--- src/rtl/hazard_ctrl_pkg.sv ---
// Shared encodings and the E/M/W scoreboard slot record for hazard_ctrl.
// Pure definitions; no logic, latency or flow control.
package hazard_ctrl_pkg;

  localparam logic [1:0] FWD_GRF   = 2'd0;
  localparam logic [1:0] FWD_E     = 2'd1;
  localparam logic [1:0] FWD_M     = 2'd2;
  localparam logic [1:0] FWD_W     = 2'd3;
  localparam logic [1:0] TUSE_NONE = 2'd3;

  typedef struct packed {
    logic [4:0] dst;
    logic [1:0] tnew;
  } slot_t;

  localparam slot_t SLOT_EMPTY = '{dst: 5'd0, tnew: 2'd0};

  typedef struct packed {
    logic       stall;
    logic [1:0] sel;
  } src_res_t;

  // One stage of ageing: the producer is a cycle closer to its result.
  function automatic slot_t age_slot(input slot_t s);
    slot_t r;
    r.dst  = s.dst;
    r.tnew = (s.tnew == 2'd0) ? 2'd0 : s.tnew - 2'd1;
    return r;
  endfunction

endpackage

--- src/rtl/md_busy_cnt.sv ---
// MDU occupancy counter: loads the mult/div latency on an accepted start, counts down to idle.
// busy is registered (valid the cycle after the load); a load wins over the decrement.
module md_busy_cnt #(
  parameter int MULT_CYC = 5,
  parameter int DIV_CYC  = 10
) (
  input  logic clk,
  input  logic reset,
  input  logic start,
  input  logic is_div,
  output logic busy
);

  localparam int MAX_CYC = (MULT_CYC > DIV_CYC) ? MULT_CYC : DIV_CYC;
  localparam int CNT_W   = $clog2(MAX_CYC + 1);
  localparam logic [CNT_W-1:0] MULT_LOAD = CNT_W'(MULT_CYC);
  localparam logic [CNT_W-1:0] DIV_LOAD  = CNT_W'(DIV_CYC);

  logic [CNT_W-1:0] cnt;

  always_ff @(posedge clk) begin
    if (reset) begin
      cnt <= '0;
    end else if (start) begin
      cnt <= is_div ? DIV_LOAD : MULT_LOAD;
    end else if (cnt != '0) begin
      cnt <= cnt - 1'b1;
    end
  end

  assign busy = (cnt != '0);

endmodule

--- src/rtl/hazard_ctrl.sv ---
// D-stage hazard unit: combinational stall/forward selects from an E/M/W {dst,tnew} scoreboard plus MDU busy.
// Outputs are same-cycle; HAZARD_FWD_EN enables forwarding, otherwise any pending writer of a source stalls.
module hazard_ctrl
  import hazard_ctrl_pkg::*;
#(
  parameter int MULT_CYC = 5,
  parameter int DIV_CYC  = 10
) (
  input  logic       clk,
  input  logic       reset,
  input  logic [4:0] D_rs_adr,
  input  logic [4:0] D_rt_adr,
  input  logic [1:0] D_tuse_rs,
  input  logic [1:0] D_tuse_rt,
  input  logic [4:0] D_dst,
  input  logic [1:0] D_tnew,
  input  logic       D_md_start,
  input  logic       D_md_div,
  input  logic       D_md_use,
  output logic       stall,
  output logic [1:0] fwd_rs_sel,
  output logic [1:0] fwd_rt_sel,
  output logic       md_busy
);

  slot_t    slot_e, slot_m, slot_w;
  src_res_t rs_res, rt_res;
  logic     data_stall, md_stall;

  always_ff @(posedge clk) begin
    if (reset) begin
      slot_e <= SLOT_EMPTY;
      slot_m <= SLOT_EMPTY;
      slot_w <= SLOT_EMPTY;
    end else begin
      slot_e <= stall ? SLOT_EMPTY : '{dst: D_dst, tnew: D_tnew};
      slot_m <= age_slot(slot_e);
      slot_w <= age_slot(slot_m);
    end
  end

`ifdef HAZARD_FWD_EN
  // Only the youngest writer of a register is authoritative; older slots are shadowed.
  function automatic src_res_t eval_src(input logic [4:0] adr, input logic [1:0] tuse,
                                        input slot_t e, input slot_t m, input slot_t w);
    src_res_t r;
    slot_t    near;
    logic [1:0] code;
    logic     hit;
    r    = '0;
    near = SLOT_EMPTY;
    code = FWD_GRF;
    hit  = 1'b0;
    if (tuse != TUSE_NONE && adr != 5'd0) begin
      if (e.dst == adr) begin
        hit = 1'b1; near = e; code = FWD_E;
      end else if (m.dst == adr) begin
        hit = 1'b1; near = m; code = FWD_M;
      end else if (w.dst == adr) begin
        hit = 1'b1; near = w; code = FWD_W;
      end
    end
    r.stall = hit && (near.tnew > tuse);
    r.sel   = (hit && near.tnew == 2'd0) ? code : FWD_GRF;
    return r;
  endfunction

  always_comb begin
    rs_res = eval_src(D_rs_adr, D_tuse_rs, slot_e, slot_m, slot_w);
    rt_res = eval_src(D_rt_adr, D_tuse_rt, slot_e, slot_m, slot_w);
  end
`else
  function automatic logic hit_any(input logic [4:0] adr, input logic [1:0] tuse,
                                   input logic [4:0] e, input logic [4:0] m, input logic [4:0] w);
    return (tuse != TUSE_NONE) && (adr != 5'd0) && (adr == e || adr == m || adr == w);
  endfunction

  always_comb begin
    rs_res       = '0;
    rt_res       = '0;
    rs_res.stall = hit_any(D_rs_adr, D_tuse_rs, slot_e.dst, slot_m.dst, slot_w.dst);
    rt_res.stall = hit_any(D_rt_adr, D_tuse_rt, slot_e.dst, slot_m.dst, slot_w.dst);
  end

  // W-slot age only matters when results can be forwarded.
  logic unused_w_tnew;
  assign unused_w_tnew = ^slot_w.tnew;
`endif

  assign data_stall = rs_res.stall | rt_res.stall;
  assign md_stall   = (D_md_start | D_md_use) & md_busy;
  assign stall      = data_stall | md_stall;
  assign fwd_rs_sel = rs_res.sel;
  assign fwd_rt_sel = rt_res.sel;

  md_busy_cnt #(
    .MULT_CYC (MULT_CYC),
    .DIV_CYC  (DIV_CYC)
  ) u_md_busy_cnt (
    .clk    (clk),
    .reset  (reset),
    .start  (D_md_start & ~stall),
    .is_div (D_md_div),
    .busy   (md_busy)
  );

endmodule
--- config.mk ---
export PLATFORM = ihp-sg13g2
export DESIGN_NAME = hazard_ctrl
export DESIGN_NICKNAME = d
export VERILOG_FILES = /design/src/rtl/hazard_ctrl_pkg.sv /design/src/rtl/md_busy_cnt.sv /design/src/rtl/hazard_ctrl.sv
export SDC_FILE = /design/constraint.sdc
export NUM_CORES = 1
export LEC_CHECK = 0
export BUFFER_PORTS_ARGS = -buffer_cell sg13g2_buf_4
export CAP_MARGIN = 5
export CORE_MARGIN = 25
export CORE_UTILIZATION = 50
export DETAILED_ROUTE_END_ITERATION = 12
export MAX_ROUTING_LAYER = Metal4
export PLACE_DENSITY = 0.78
export SYNTH_ARGS = -nofsm -noshare
export SYNTH_HDL_FRONTEND = slang
export SYNTH_SLANG_ARGS = --single-unit
--- constraint.sdc ---
create_clock -name clk -period 1.7 [get_ports clk]
set_clock_uncertainty 0.2 [all_clocks]
set_input_delay 0.34 -clock clk [delete_from_list [all_inputs] [get_ports clk]]
set_output_delay 0.34 -clock clk [all_outputs]
set_load 0.01 [all_outputs]
**Word-level counts from Yosys, hierarchy flattened**

Index checks and enable logic that the tools add are counted.
Widths: inputs -> output; s select.

- Add/sub/neg operators: 1
- Equality and inequality tests: 8
- Muxes and demuxes: 3
- Bitwise logic cells: 6
- Reduce and logical (&&, ||, !) cells: 13

Operators with widths:

| operator | count |
|---|---|
| $eq 5x5->1 | 6 |
| $mux 4 | 3 |
| $reduce_bool 5->1 | 2 |
| $logic_and 1x1->1 | 4 |
| $logic_or 1x1->1 | 4 |
| $ne 2x2->1 const B | 2 |
| $reduce_bool 4->1 | 1 |
| $sub 4x1->4 const B | 1 |
| $or 1x1->1 | 3 |
| $and 1x1->1 | 2 |
| $reduce_bool 2->1 | 1 |
| $reduce_or 2->1 | 1 |
| $not 1->1 | 1 |

- Bits in registers: 19
- Bits of input ports: 26
- Output and inout port bits: 6
- Word-level logic and storage cells: 35

**Logic depth before layout (Yosys ltp)**

Gate-level depths: netlist of the first run.

- Depth after elaboration: 9
- Gate-level depth with buffers: 7

**Modules after synthesis**

Synthesis of the first run repeated with hierarchy kept, for this count alone.

- Cell total of the unflattened synthesis: 123
- Area, all modules: 2126.4 um2

Modules (own cells, without submodules):

| module | instances | cells an instance | area an instance (um2) |
|---|---|---|---|
| hazard_ctrl | 1 | 102 | 1747.2 |
| md_busy_cnt | 1 | 21 | 379.2 |

**Worst setup path before layout of the first run**

Ideal clock, no wire load.

- Path type: input to output
- From: input port D_rt_adr[3]
- To: output port stall
- Data arrival time: 1009 ps
- Path slack: 151 ps
- Stages on the path: 7
- Path buffers: 1
- Cells stage by stage: xor2_1 > nor3_2 > nand3_1 > a221oi_1 > a21o_1 > buf_8 > or2_1

- Word-level cells in the longest chain between the ends: 6
- Elaborated cells between the ends (all ways): 10

Ends and longest elaborated chain:

| element | RTL line | source |
|---|---|---|
| start, declared | hazard_ctrl.sv:12 | `input logic [4:0] D_rt_adr,` |
| $eq 5x5->1 | hazard_ctrl.sv:75 | `return (tuse != TUSE_NONE) && (adr != 5'd0) && (adr == e \|\| adr == m \|\| adr == w);` |
| $logic_or 1x1->1 (2 in series) | hazard_ctrl.sv:75 |  |
| $logic_and 1x1->1 * | hazard_ctrl.sv:75 |  |
| $or 1x1->1 * | hazard_ctrl.sv:90 | `assign data_stall = rs_res.stall \| rt_res.stall;` |
| $or 1x1->1 * | hazard_ctrl.sv:92 | `assign stall = data_stall \| md_stall;` |
| end, declared | hazard_ctrl.sv:20 | `output logic stall,` |

Every way passes the cells marked *; elsewhere a longest branch is shown, timed or not.

**Final worst setup path of the first run**

- From: input port D_rt_adr[1]
- To: output port stall

Same word-level chain as after synthesis.

==> metrics.cfg, run 1 <==
[status]
status=finished, violations left
violations=negative setup slack

[placement]
dpl_cell_area_mm2=0.00254
hpwl_mm=3.33
place.gp.congestion=0.636
io_buffers=25

[critical_path]
worstPathArrival_ns=1.21
reg2reg_to=u_md_busy_cnt.cnt[2]
crit_fanout=4
r2r_setup_slack_ns=0.20
rr_worst_depth=9
crit_type=in -> out
path_cells=buf_4 -> xor2_1 -> nor3_2 -> a22oi_1 -> a221oi_1 -> a21o_1 -> or2_1 -> buf_8
cp-start-kind=input pin
worstSetupEndpointType=output pin
timing.rr.start=slot_e[3]
required_ns=1.16
max_stage_delay_ns=0.16
crit_slowest_cell=a221oi_1

[route]
drc=0
postRouteWirelength_mm=3.89
dr_wl_metal4_um=70
wl_per_cell_um=22.0
dr_wl_metal3_mm=1.73
drt_pre_antenna_iters=4
antenna_left=0
wl_metal2_mm=2.09
vias_per_cell=5.05
vias=894
drtIter0Drc=98

[final_layout]
multi_input_area_um2=996
syn_to_final_growth_pct=29.5
diodes=0
final_nets=204
final_core_utilization_pct=69.1
fillers=188
ff_latch_area_um2=942
design_area_mm2=0.00265
drive_above_1_share_pct=23.2

[worst_hold_path]
hold_path_depth=1
hp-start=slot_m[5]
min_to=slot_w[5]
min_path_type=reg -> reg

[floorplan]
floorplan.rows=16
ios=32
die_x_um=114
initial_utilization_pct=53.4
core_mm2=0.00383
taps=0
die_h_um=114
die_area_mm2=0.0130

[synthesis]
syn_area_mm2=0.00204
synth.top_cells.by_count=xor2_1 (22), dfrbpq_1 (19), nor2b_1 (13), xnor2_1 (9)
synth.ff_latch_count=19
syn_area_per_cell_um2=16.6
yosys-top-cells-area=dfrbpq_1 (46%), xor2_1 (16%), xnor2_1 (6.4%)
synthCells=123
yosysWarningCount=1
yosys.area.top_type=dfrbpq_1
yosysSeqAreaShare_pct=45.5
yosysTopAreaCellShare_pct=45.5
synth_most_common_cell=xor2_1
synth_ff_type=dfrbpq_1
synth_cell_types=23

[grt]
antenna_found_initial=0
grt_overflow_total=0
grt_pass1_wl_mm=6.07
grt_usage_pct=6.14
grt_max_degree=9
grt_pass1_vias=966

[flow_run]
cap_violations=0

[pwr]
ir_worst_vdd_mv=3.04
power_mw=1.23
power.leakage_nw=89.5
power_density_mw_per_mm2=463

[sta]
hold_violations=0
maxSlewHeadroom_pct=91.2
setup_viol=1
period_needed_ns=1.75
fin_crit_sh_pct=103
hold_ws_ns=0.0956
tightest_slew_ns=0.221
drv_fanout=0
slew_viol_final=0
fmax_mhz=570
setup_slack_ns=-0.0537
setup_tns_ns=-0.0537
rsz0062_at_grt=true

[clock_tree]
cts_buffers=5
h-tree-depth=2
cts_buffer_depth=2
cts_tree=done
clock-sinks=19
insertion_delay_ns=0.18
cts_root_buf=buf_2
clk_pin_slew_ns=0.06

[critical path: cells and delay by family]
kind / cells / cell delay (ns)
buf+inv: 2 / 0.15
xor+xnor: 1 / 0.11
simple gates: 2 / 0.23
compound gates: 3 / 0.38
[how the worst max path moves through the flow]
stage / from / endpoint / slack [ns]
floorplan: D_rt_adr[3] / stall / 0.15
global placement: D_rt_adr[0] / stall / -0.02
detailed placement: D_rt_adr[2] / stall / -0.1
CTS: D_rt_adr[1] / stall / -0.06
global route: slot_m[5] / stall / -0.18
finish: D_rt_adr[1] / stall / -0.05
[where the power goes]
group	switching, mW	internal, mW
clock network	0.0912	0.0603
registers	0.0420	0.699
logic	0.150	0.184
[cell usage in the layout (no fill, tap or decap)]
| master | netlist | layout |
|---|---|---|
| nor3_2 | 2 | 3 |
| tielo | 1 | 4 |
| nand3b_1 | 1 | 1 |
| buf_2 | 0 | 7 |
| inv_1 | 8 | 9 |
| buf_4 | 0 | 23 |
| nand4_1 | 1 | 1 |
| a21o_1 | 1 | 1 |
| dfrbpq_1 | 19 | 13 |
| nand2b_1 | 1 | 1 |
| a221oi_1 | 1 | 1 |
| buf_8 | 1 | 2 |
| nand2_1 | 1 | 1 |
| nand3_1 | 7 | 7 |
| o21ai_1 | 4 | 4 |
| nor4_1 | 7 | 7 |
| dfrbpq_2 | 0 | 6 |
| nor3_1 | 5 | 4 |
| or2_1 | 1 | 1 |
| nor2_1 | 8 | 8 |
| xor2_1 | 22 | 22 |
| tiehi | 1 | 19 |
| xnor2_1 | 9 | 9 |
| buf_1 | 6 | 7 |
| nor2b_1 | 13 | 13 |
| a22oi_1 | 3 | 3 |
[through the flow]
stage / worst slack (ns) / instances
4_1_cts: -0.0649 / 175
2_1_floorplan: 0.151 / 144
6_report: -0.0537 / 177
3_3_place_gp: -0.0178 / 168
3_5_place_dp: -0.0997 / 168
5_1_grt: -0.180 / 177
[final cells by class]
cell class	count	area share (%)
multi-input combinational	87	37.6
tie	23	6.30
clock inverter	1	0.205
clock buffer	5	1.71
inverter	8	1.64
sequential	19	35.5
timing repair buffer	34	17.0
[per-layer routing]
layer	GRT usage, %	share of wire, %	up-vias
Metal5	-	0	-
Metal4	0	1.8	0
Metal3	6.71	44	20
Metal2	11.5	54	369
Metal1	-	-	505
[timing repair]
action / CTS / global route
setup endpoints to repair: 1 / 5
hold buffers: 0 / 0
cloned: 0 / 0
endpoints found under the hold margin: 0 / 0
setup buffers: 1 / 2
resized for setup: 3 / 7
pin swaps: 2 / 6
[registers in the layout, summed over array words and instances (netlist names)]
register           flops
u_md_busy_cnt.cnt      4
slot_e                 5
slot_w                 5
slot_m                 5
[kinds of logic after synthesis]
family,share of synthesized area [%]
xor gates and xnor gates,22.0
AOI/OAI and AO/OA,4.70
other,0.710
DFF,45.5
buffers and inverters,5.41
and+or+nand+nor,21.7
(Power assumes the default switching activity.)
==> run 2, diff against run 1 <==
ABC_AREA = 1   (was default)
==> metrics.cfg, run 2 <==
[worst_hold_path]
min_path_type=in -> reg
hold_path_depth=2  ; +1
hp-start=reset
min_to=slot_w[3]

[synthesis]
yosysTopAreaCellShare_pct=44.1  ; -1.4 points
synth.ff_latch_count=19  ; unchanged
yosys-top-cells-area=dfrbpq_1 (44%), xor2_1 (10%), xnor2_1 (9.6%)
synth_ff_type=dfrbpq_1
syn_area_per_cell_um2=15.2  ; -8.7%
synth_cell_types=23  ; unchanged
synthCells=139  ; +13%
syn_area_mm2=0.00211  ; +3.2%
yosysWarningCount=1  ; unchanged
yosys.area.top_type=dfrbpq_1
yosysSeqAreaShare_pct=44.1  ; -1.4 points
synth.top_cells.by_count=dfrbpq_1 (19), nand2_1 (19), nor2b_1 (17), nor2_1 (16), xor2_1 (15)

[floorplan]
initial_utilization_pct=54.2  ; +0.88 points
taps=0  ; unchanged
floorplan.rows=16  ; unchanged
die_area_mm2=0.0132  ; +1.8%
die_h_um=115  ; +0.89%
die_x_um=115  ; +0.89%
ios=32  ; unchanged
core_mm2=0.00389  ; +1.5%

[sta]
fmax_mhz=631  ; +11%
rsz0062_at_grt=false
drv_fanout=0  ; unchanged
hold_ws_ns=0.0958  ; +0.000179 ns
setup_tns_ns=0  ; +0.0537 ns
setup_viol=0  ; -1
fin_crit_sh_pct=93.2  ; -10 points
maxSlewHeadroom_pct=91.1  ; -0.10 points
period_needed_ns=1.58  ; -0.170 ns
tightest_slew_ns=0.224  ; +0.00261 ns
hold_violations=0  ; unchanged
slew_viol_final=0  ; unchanged

[route]
vias_per_cell=4.85  ; -4.0%
drc=0  ; unchanged
antenna_left=0  ; unchanged
postRouteWirelength_mm=3.91  ; +0.72%
drt_pre_antenna_iters=4  ; unchanged
wl_per_cell_um=20.9  ; -4.7%
drtIter0Drc=54  ; -45%
vias=907  ; +1.5%

[critical_path]
crit_type=in -> out
cp-start-kind=input pin
r2r_setup_slack_ns=0.39  ; +0.19 ns
required_ns=1.16  ; about the same
worstPathArrival_ns=1.04  ; -0.17 ns
crit_fanout=5  ; +1
worstSetupEndpointType=output pin
timing.rr.start=slot_m[2]
rr_worst_depth=10  ; +1
reg2reg_to=u_md_busy_cnt.cnt[0]

[clock_tree]
cts_root_buf=buf_2
cts_hold_buf=0  ; unchanged
insertion_delay_ns=0.19  ; about the same
h-tree-depth=2  ; unchanged
clk_pin_slew_ns=0.06  ; about the same
post_cts_resized=0  ; -3
cts_setup_buffers=0  ; -1
cts_buffer_depth=2  ; unchanged
cts_buffers=5  ; unchanged
clock-sinks=19  ; unchanged
cts_tree=done

[grt]
antenna_found_initial=0  ; unchanged
grt_pass1_vias=1007  ; +4.2%
grt_max_degree=9  ; unchanged
grt_overflow_total=0  ; unchanged
grt_usage_pct=6.18  ; +0.036 points
grt_pass1_wl_mm=6.21  ; +2.3%

[final_layout]
diodes=0  ; unchanged
layout_commonest_cell=buf_4
design_area_mm2=0.00265  ; about the same
fillers=196  ; +4.3%
syn_to_final_growth_pct=25.5
instances_no_fill=187  ; +5.6%
final_nets=214  ; +4.9%
top_regs=slot_e x5, slot_m x5, slot_w x5
drive_above_1_share_pct=21.4  ; -1.8 points
most-common-layout-cells=buf_4 (25), nand2_1 (19), dfrbpq_1 (19), tiehi (19), nor2b_1 (17)

[pwr]
power_mw=1.32  ; +8.0%
power_density_mw_per_mm2=500  ; +8.1%
ir_worst_vdd_mv=6.26  ; +110%
power.leakage_nw=92.1  ; +2.9%

[status]
status=completed

[placement]
io_buffers=25  ; unchanged
dpl_cell_area_mm2=0.00260  ; +2.3%
post-place-cells=181  ; +7.7%
place.gp.congestion=0.648  ; +1.8%
hpwl_mm=3.45  ; +3.6%

[flow_run]
cap_violations=0  ; unchanged

==> run 2: changes by cell type after synthesis, sizes merged, moves of 2 or more <==
cell | before | now
nor2 | 8 | 18
nor2b | 13 | 19
nand2 | 1 | 21
nor3 | 7 | 3
xnor2 | 9 | 14
buf | 7 | 5
a21oi | 0 | 3
xor2 | 22 | 15
nor4 | 7 | 0
==> run 2: power by group <==
part           total, mW  switching, mW  internal, mW
registers          0.760         0.0476         0.712
clock network      0.151         0.0904        0.0601
logic              0.414          0.205         0.209
==> run 2: cell families after synthesis <==
family	Yosys count	synth area share [%]
other	2	0.688
buffers and inverters	12	3.70
AO/OA/AOI/OAI	8	3.87
flip-flops	19	44.1
XOR/XNOR	29	19.9
AND/OR/NAND/NOR	69	27.7
==> run 2: how the worst max path moves through the flow <==
stage | start | to | slack, ns | cells after the start
6_report | D_rt_adr[4] | stall | 0.12 | 9
5_1_grt | slot_e[2] | stall | 0.007 | 8
4_1_cts | slot_e[6] | stall | 0.11 | 8
3_5_place_dp | D_rt_adr[4] | stall | 0.12 | 9
3_3_place_gp | D_rt_adr[0] | stall | 0.13 | 9
2_1_floorplan | D_rs_adr[3] | stall | 0.37 | 7
==> run 2: critical path: stages <==
cell,delay (ns)
buf_4,0.09
xnor2_1,0.10
nand2_1,0.06
nor2_1,0.07
nand2_1,0.06
nand3_1,0.05
nand2_1,0.11
nand2_1,0.07
buf_4,0.10
==> run 2: per-stage QoR <==
stage	setup WS, ns	util (%)
5_1_grt	0.00701	68.1
6_report	0.116	68.1
2_1_floorplan	0.368	-
3_5_place_dp	0.120	66.7
3_3_place_gp	0.134	66.7
4_1_cts	0.106	68.1
==> run 2: cell type report <==
class	instances	area (um^2)	area share, %
clock buffers	5	45.4	1.71
clock inverters	1	5.44	0.206
inverters	7	41.7	1.58
multi-input cells	106	1090	41.1
flip-flops and latches	19	931	35.2
tie cells	23	167	6.31
repair buffers	26	370	14.0
==> run 2: layer usage <==
layer   wire [um]  track usage [%]  up-vias
Metal1          -                -      515
Metal2       2070             11.4      376
Metal3       1750             6.89       16
Metal4         97                0        0
Metal5          0                -        -
==> run 3, diff against run 2 <==
CORE_UTILIZATION = 54   (was 50)
PLACE_DENSITY = 0.83   (was 0.78)
==> metrics.cfg, run 3 (synthesis gave the netlist of run 2 again) <==
[status]
status=completed

[critical_path]
crit_type=in -> out
worstSetupEndpointType=output pin
cp-start-kind=input pin
required_ns=1.16  ; about the same
crit_fanout=4  ; -1
worstPathArrival_ns=1.10  ; +0.06 ns

[floorplan]
ios=32  ; unchanged
floorplan.rows=16  ; unchanged
initial_utilization_pct=56.3  ; +2.1 points
die_x_um=113  ; -2.1%
core_mm2=0.00374  ; -3.7%
die_area_mm2=0.0127  ; -4.2%
taps=0  ; unchanged
die_h_um=113  ; -2.1%

[final_layout]
top_regs=slot_e x5, slot_m x5, slot_w x5
final_nets=217  ; +1.4%
instances_no_fill=190  ; +1.6%
design_area_mm2=0.00268  ; +1.2%
diodes=0  ; unchanged
layout_commonest_cell=buf_4
syn_to_final_growth_pct=26.9
final_core_utilization_pct=71.5  ; +3.5 points
most-common-layout-cells=buf_4 (25), tiehi (19), nand2_1 (18)
drive_above_1_share_pct=23.2  ; +1.8 points

[sta]
tightest_slew_ns=0.175  ; -0.0487 ns
hold_ws_ns=0.0917  ; -0.00408 ns
fin_crit_sh_pct=96.3  ; +3.1 points
maxSlewHeadroom_pct=93.0  ; +1.9 points
drv_fanout=0  ; unchanged
period_needed_ns=1.64  ; +0.0532 ns
hold_violations=0  ; unchanged
fmax_mhz=611  ; -3.3%
slew_viol_final=0  ; unchanged
setup_viol=0  ; unchanged

[clock_tree]
cts_buffer_depth=2  ; unchanged
clk_pin_slew_ns=0.06  ; about the same
cts_root_buf=buf_2
cts_tree=done
insertion_delay_ns=0.19  ; about the same
h-tree-depth=2  ; unchanged
cts_buffers=5  ; unchanged
cts_hold_buf=0  ; unchanged
clock-sinks=19  ; unchanged

[placement]
hpwl_mm=3.55  ; +2.9%
dpl_cell_area_mm2=0.00260  ; unchanged
io_buffers=25  ; unchanged
place.gp.congestion=0.700  ; +8.0%
post-place-cells=181  ; unchanged

[grt]
grt_usage_pct=6.72  ; +0.54 points
grt_max_degree=9  ; unchanged
grt_pass1_vias=1005  ; -0.20%
grt_pass1_wl_mm=6.44  ; +3.8%
grt_overflow_total=0  ; unchanged
antenna_found_initial=0  ; unchanged

[worst_hold_path]
min_path_type=in -> reg

[route]
antenna_left=0  ; unchanged
postRouteWirelength_mm=4.20  ; +7.2%
drc=0  ; unchanged
vias_per_cell=5.12  ; +5.5%
drt_pre_antenna_iters=4  ; unchanged
wl_per_cell_um=22.1  ; +5.5%
drtIter0Drc=54  ; unchanged
vias=972  ; +7.2%

[pwr]
power.leakage_nw=82.0  ; -11%
swShare_pct=26.3  ; +0.43 points
power.internal_mw=0.993  ; +1.2%
pwr-share-comb_pct=32.3  ; +1.0 points
sequentialPowerShare_pct=56.3  ; -1.0 points
ir_worst_vdd_mv=3.88  ; -38%
pwr-share-clk_pct=11.4  ; about the same
p_sw_mw=0.355  ; +3.5%
power_density_mw_per_mm2=503  ; +0.60%

[flow_run]
cap_violations=0  ; unchanged

-- run 3: cell count changes in the layout (fill, tap and decap cells not counted), sizes merged --
cell  before  now
buf       31   34
-- run 3: per-layer routing --
layer / share of wire [%] / global-route usage [%] / vias up / wire length (um)
Metal4: 2.7 / 0 / 0 / 113
Metal5: 0 / - / - / 0
Metal3: 47 / 7.88 / 24 / 1990
Metal2: 50 / 11.9 / 425 / 2090
Metal1: - / - / 523 / -
-- run 3: cell type report --
class,count,area (um^2)
clock buffer,5,45.4
tie,23,167
clock inverter,1,5.44
fill,180,1070
sequential,19,936
inverter,7,41.7
multi-input combinational,106,1090
timing repair buffer,29,392
-- run 3: final timing paths --
check / start / to / slack [ns] / depth (start not counted)
setup reg to reg: slot_m[4] / u_md_busy_cnt.cnt[0] / 0.24 / 11
hold reg to reg: slot_e[3] / slot_m[3] / 0.11 / 1
hold / removal: D_dst[2] / slot_e[4] / 0.09 / 2
setup / recovery: D_rs_adr[0] / stall / 0.06 / 8
-- run 3: power groups by stage --
stage	Sequential (mW)	Combinational (mW)	Clock [mW]
after detailed placement	0.769	0.413	0
after CTS	0.759	0.415	0.157
after floorplan	0.757	0.282	0
after global placement	0.765	0.396	0
after global routing	0.766	0.486	0.173
final	0.760	0.435	0.153
-- run 3: what timing repair did --
| item | 4_1_cts | 5_1_grt |
|---|---|---|
| setup buffers | 0 | 3 |
| resized for setup | 0 | 4 |
| setup endpoints to repair | 0 | 1 |
-- run 3: through the flow --
| stage | TNS [ns] | power [mW] | setup slack (ns) |
|---|---|---|---|
| 2_1_floorplan | 0 | 1.04 | 0.368 |
| 3_3_place_gp | 0 | 1.16 | 0.121 |
| 3_5_place_dp | 0 | 1.18 | 0.0651 |
| 4_1_cts | 0 | 1.33 | 0.0596 |
| 5_1_grt | -0.0333 | 1.43 | -0.0333 |
| 6_report | 0 | 1.35 | 0.0631 |
-- run 3: worst max-delay path, cell delays in order --
cell and delay, ns:
buf_4 0.08, xor2_1 0.11, nor2_1 0.06, nand2_1 0.05, nand3_1 0.16, a21oi_2 0.14, nand2_1 0.07, buf_4 0.09
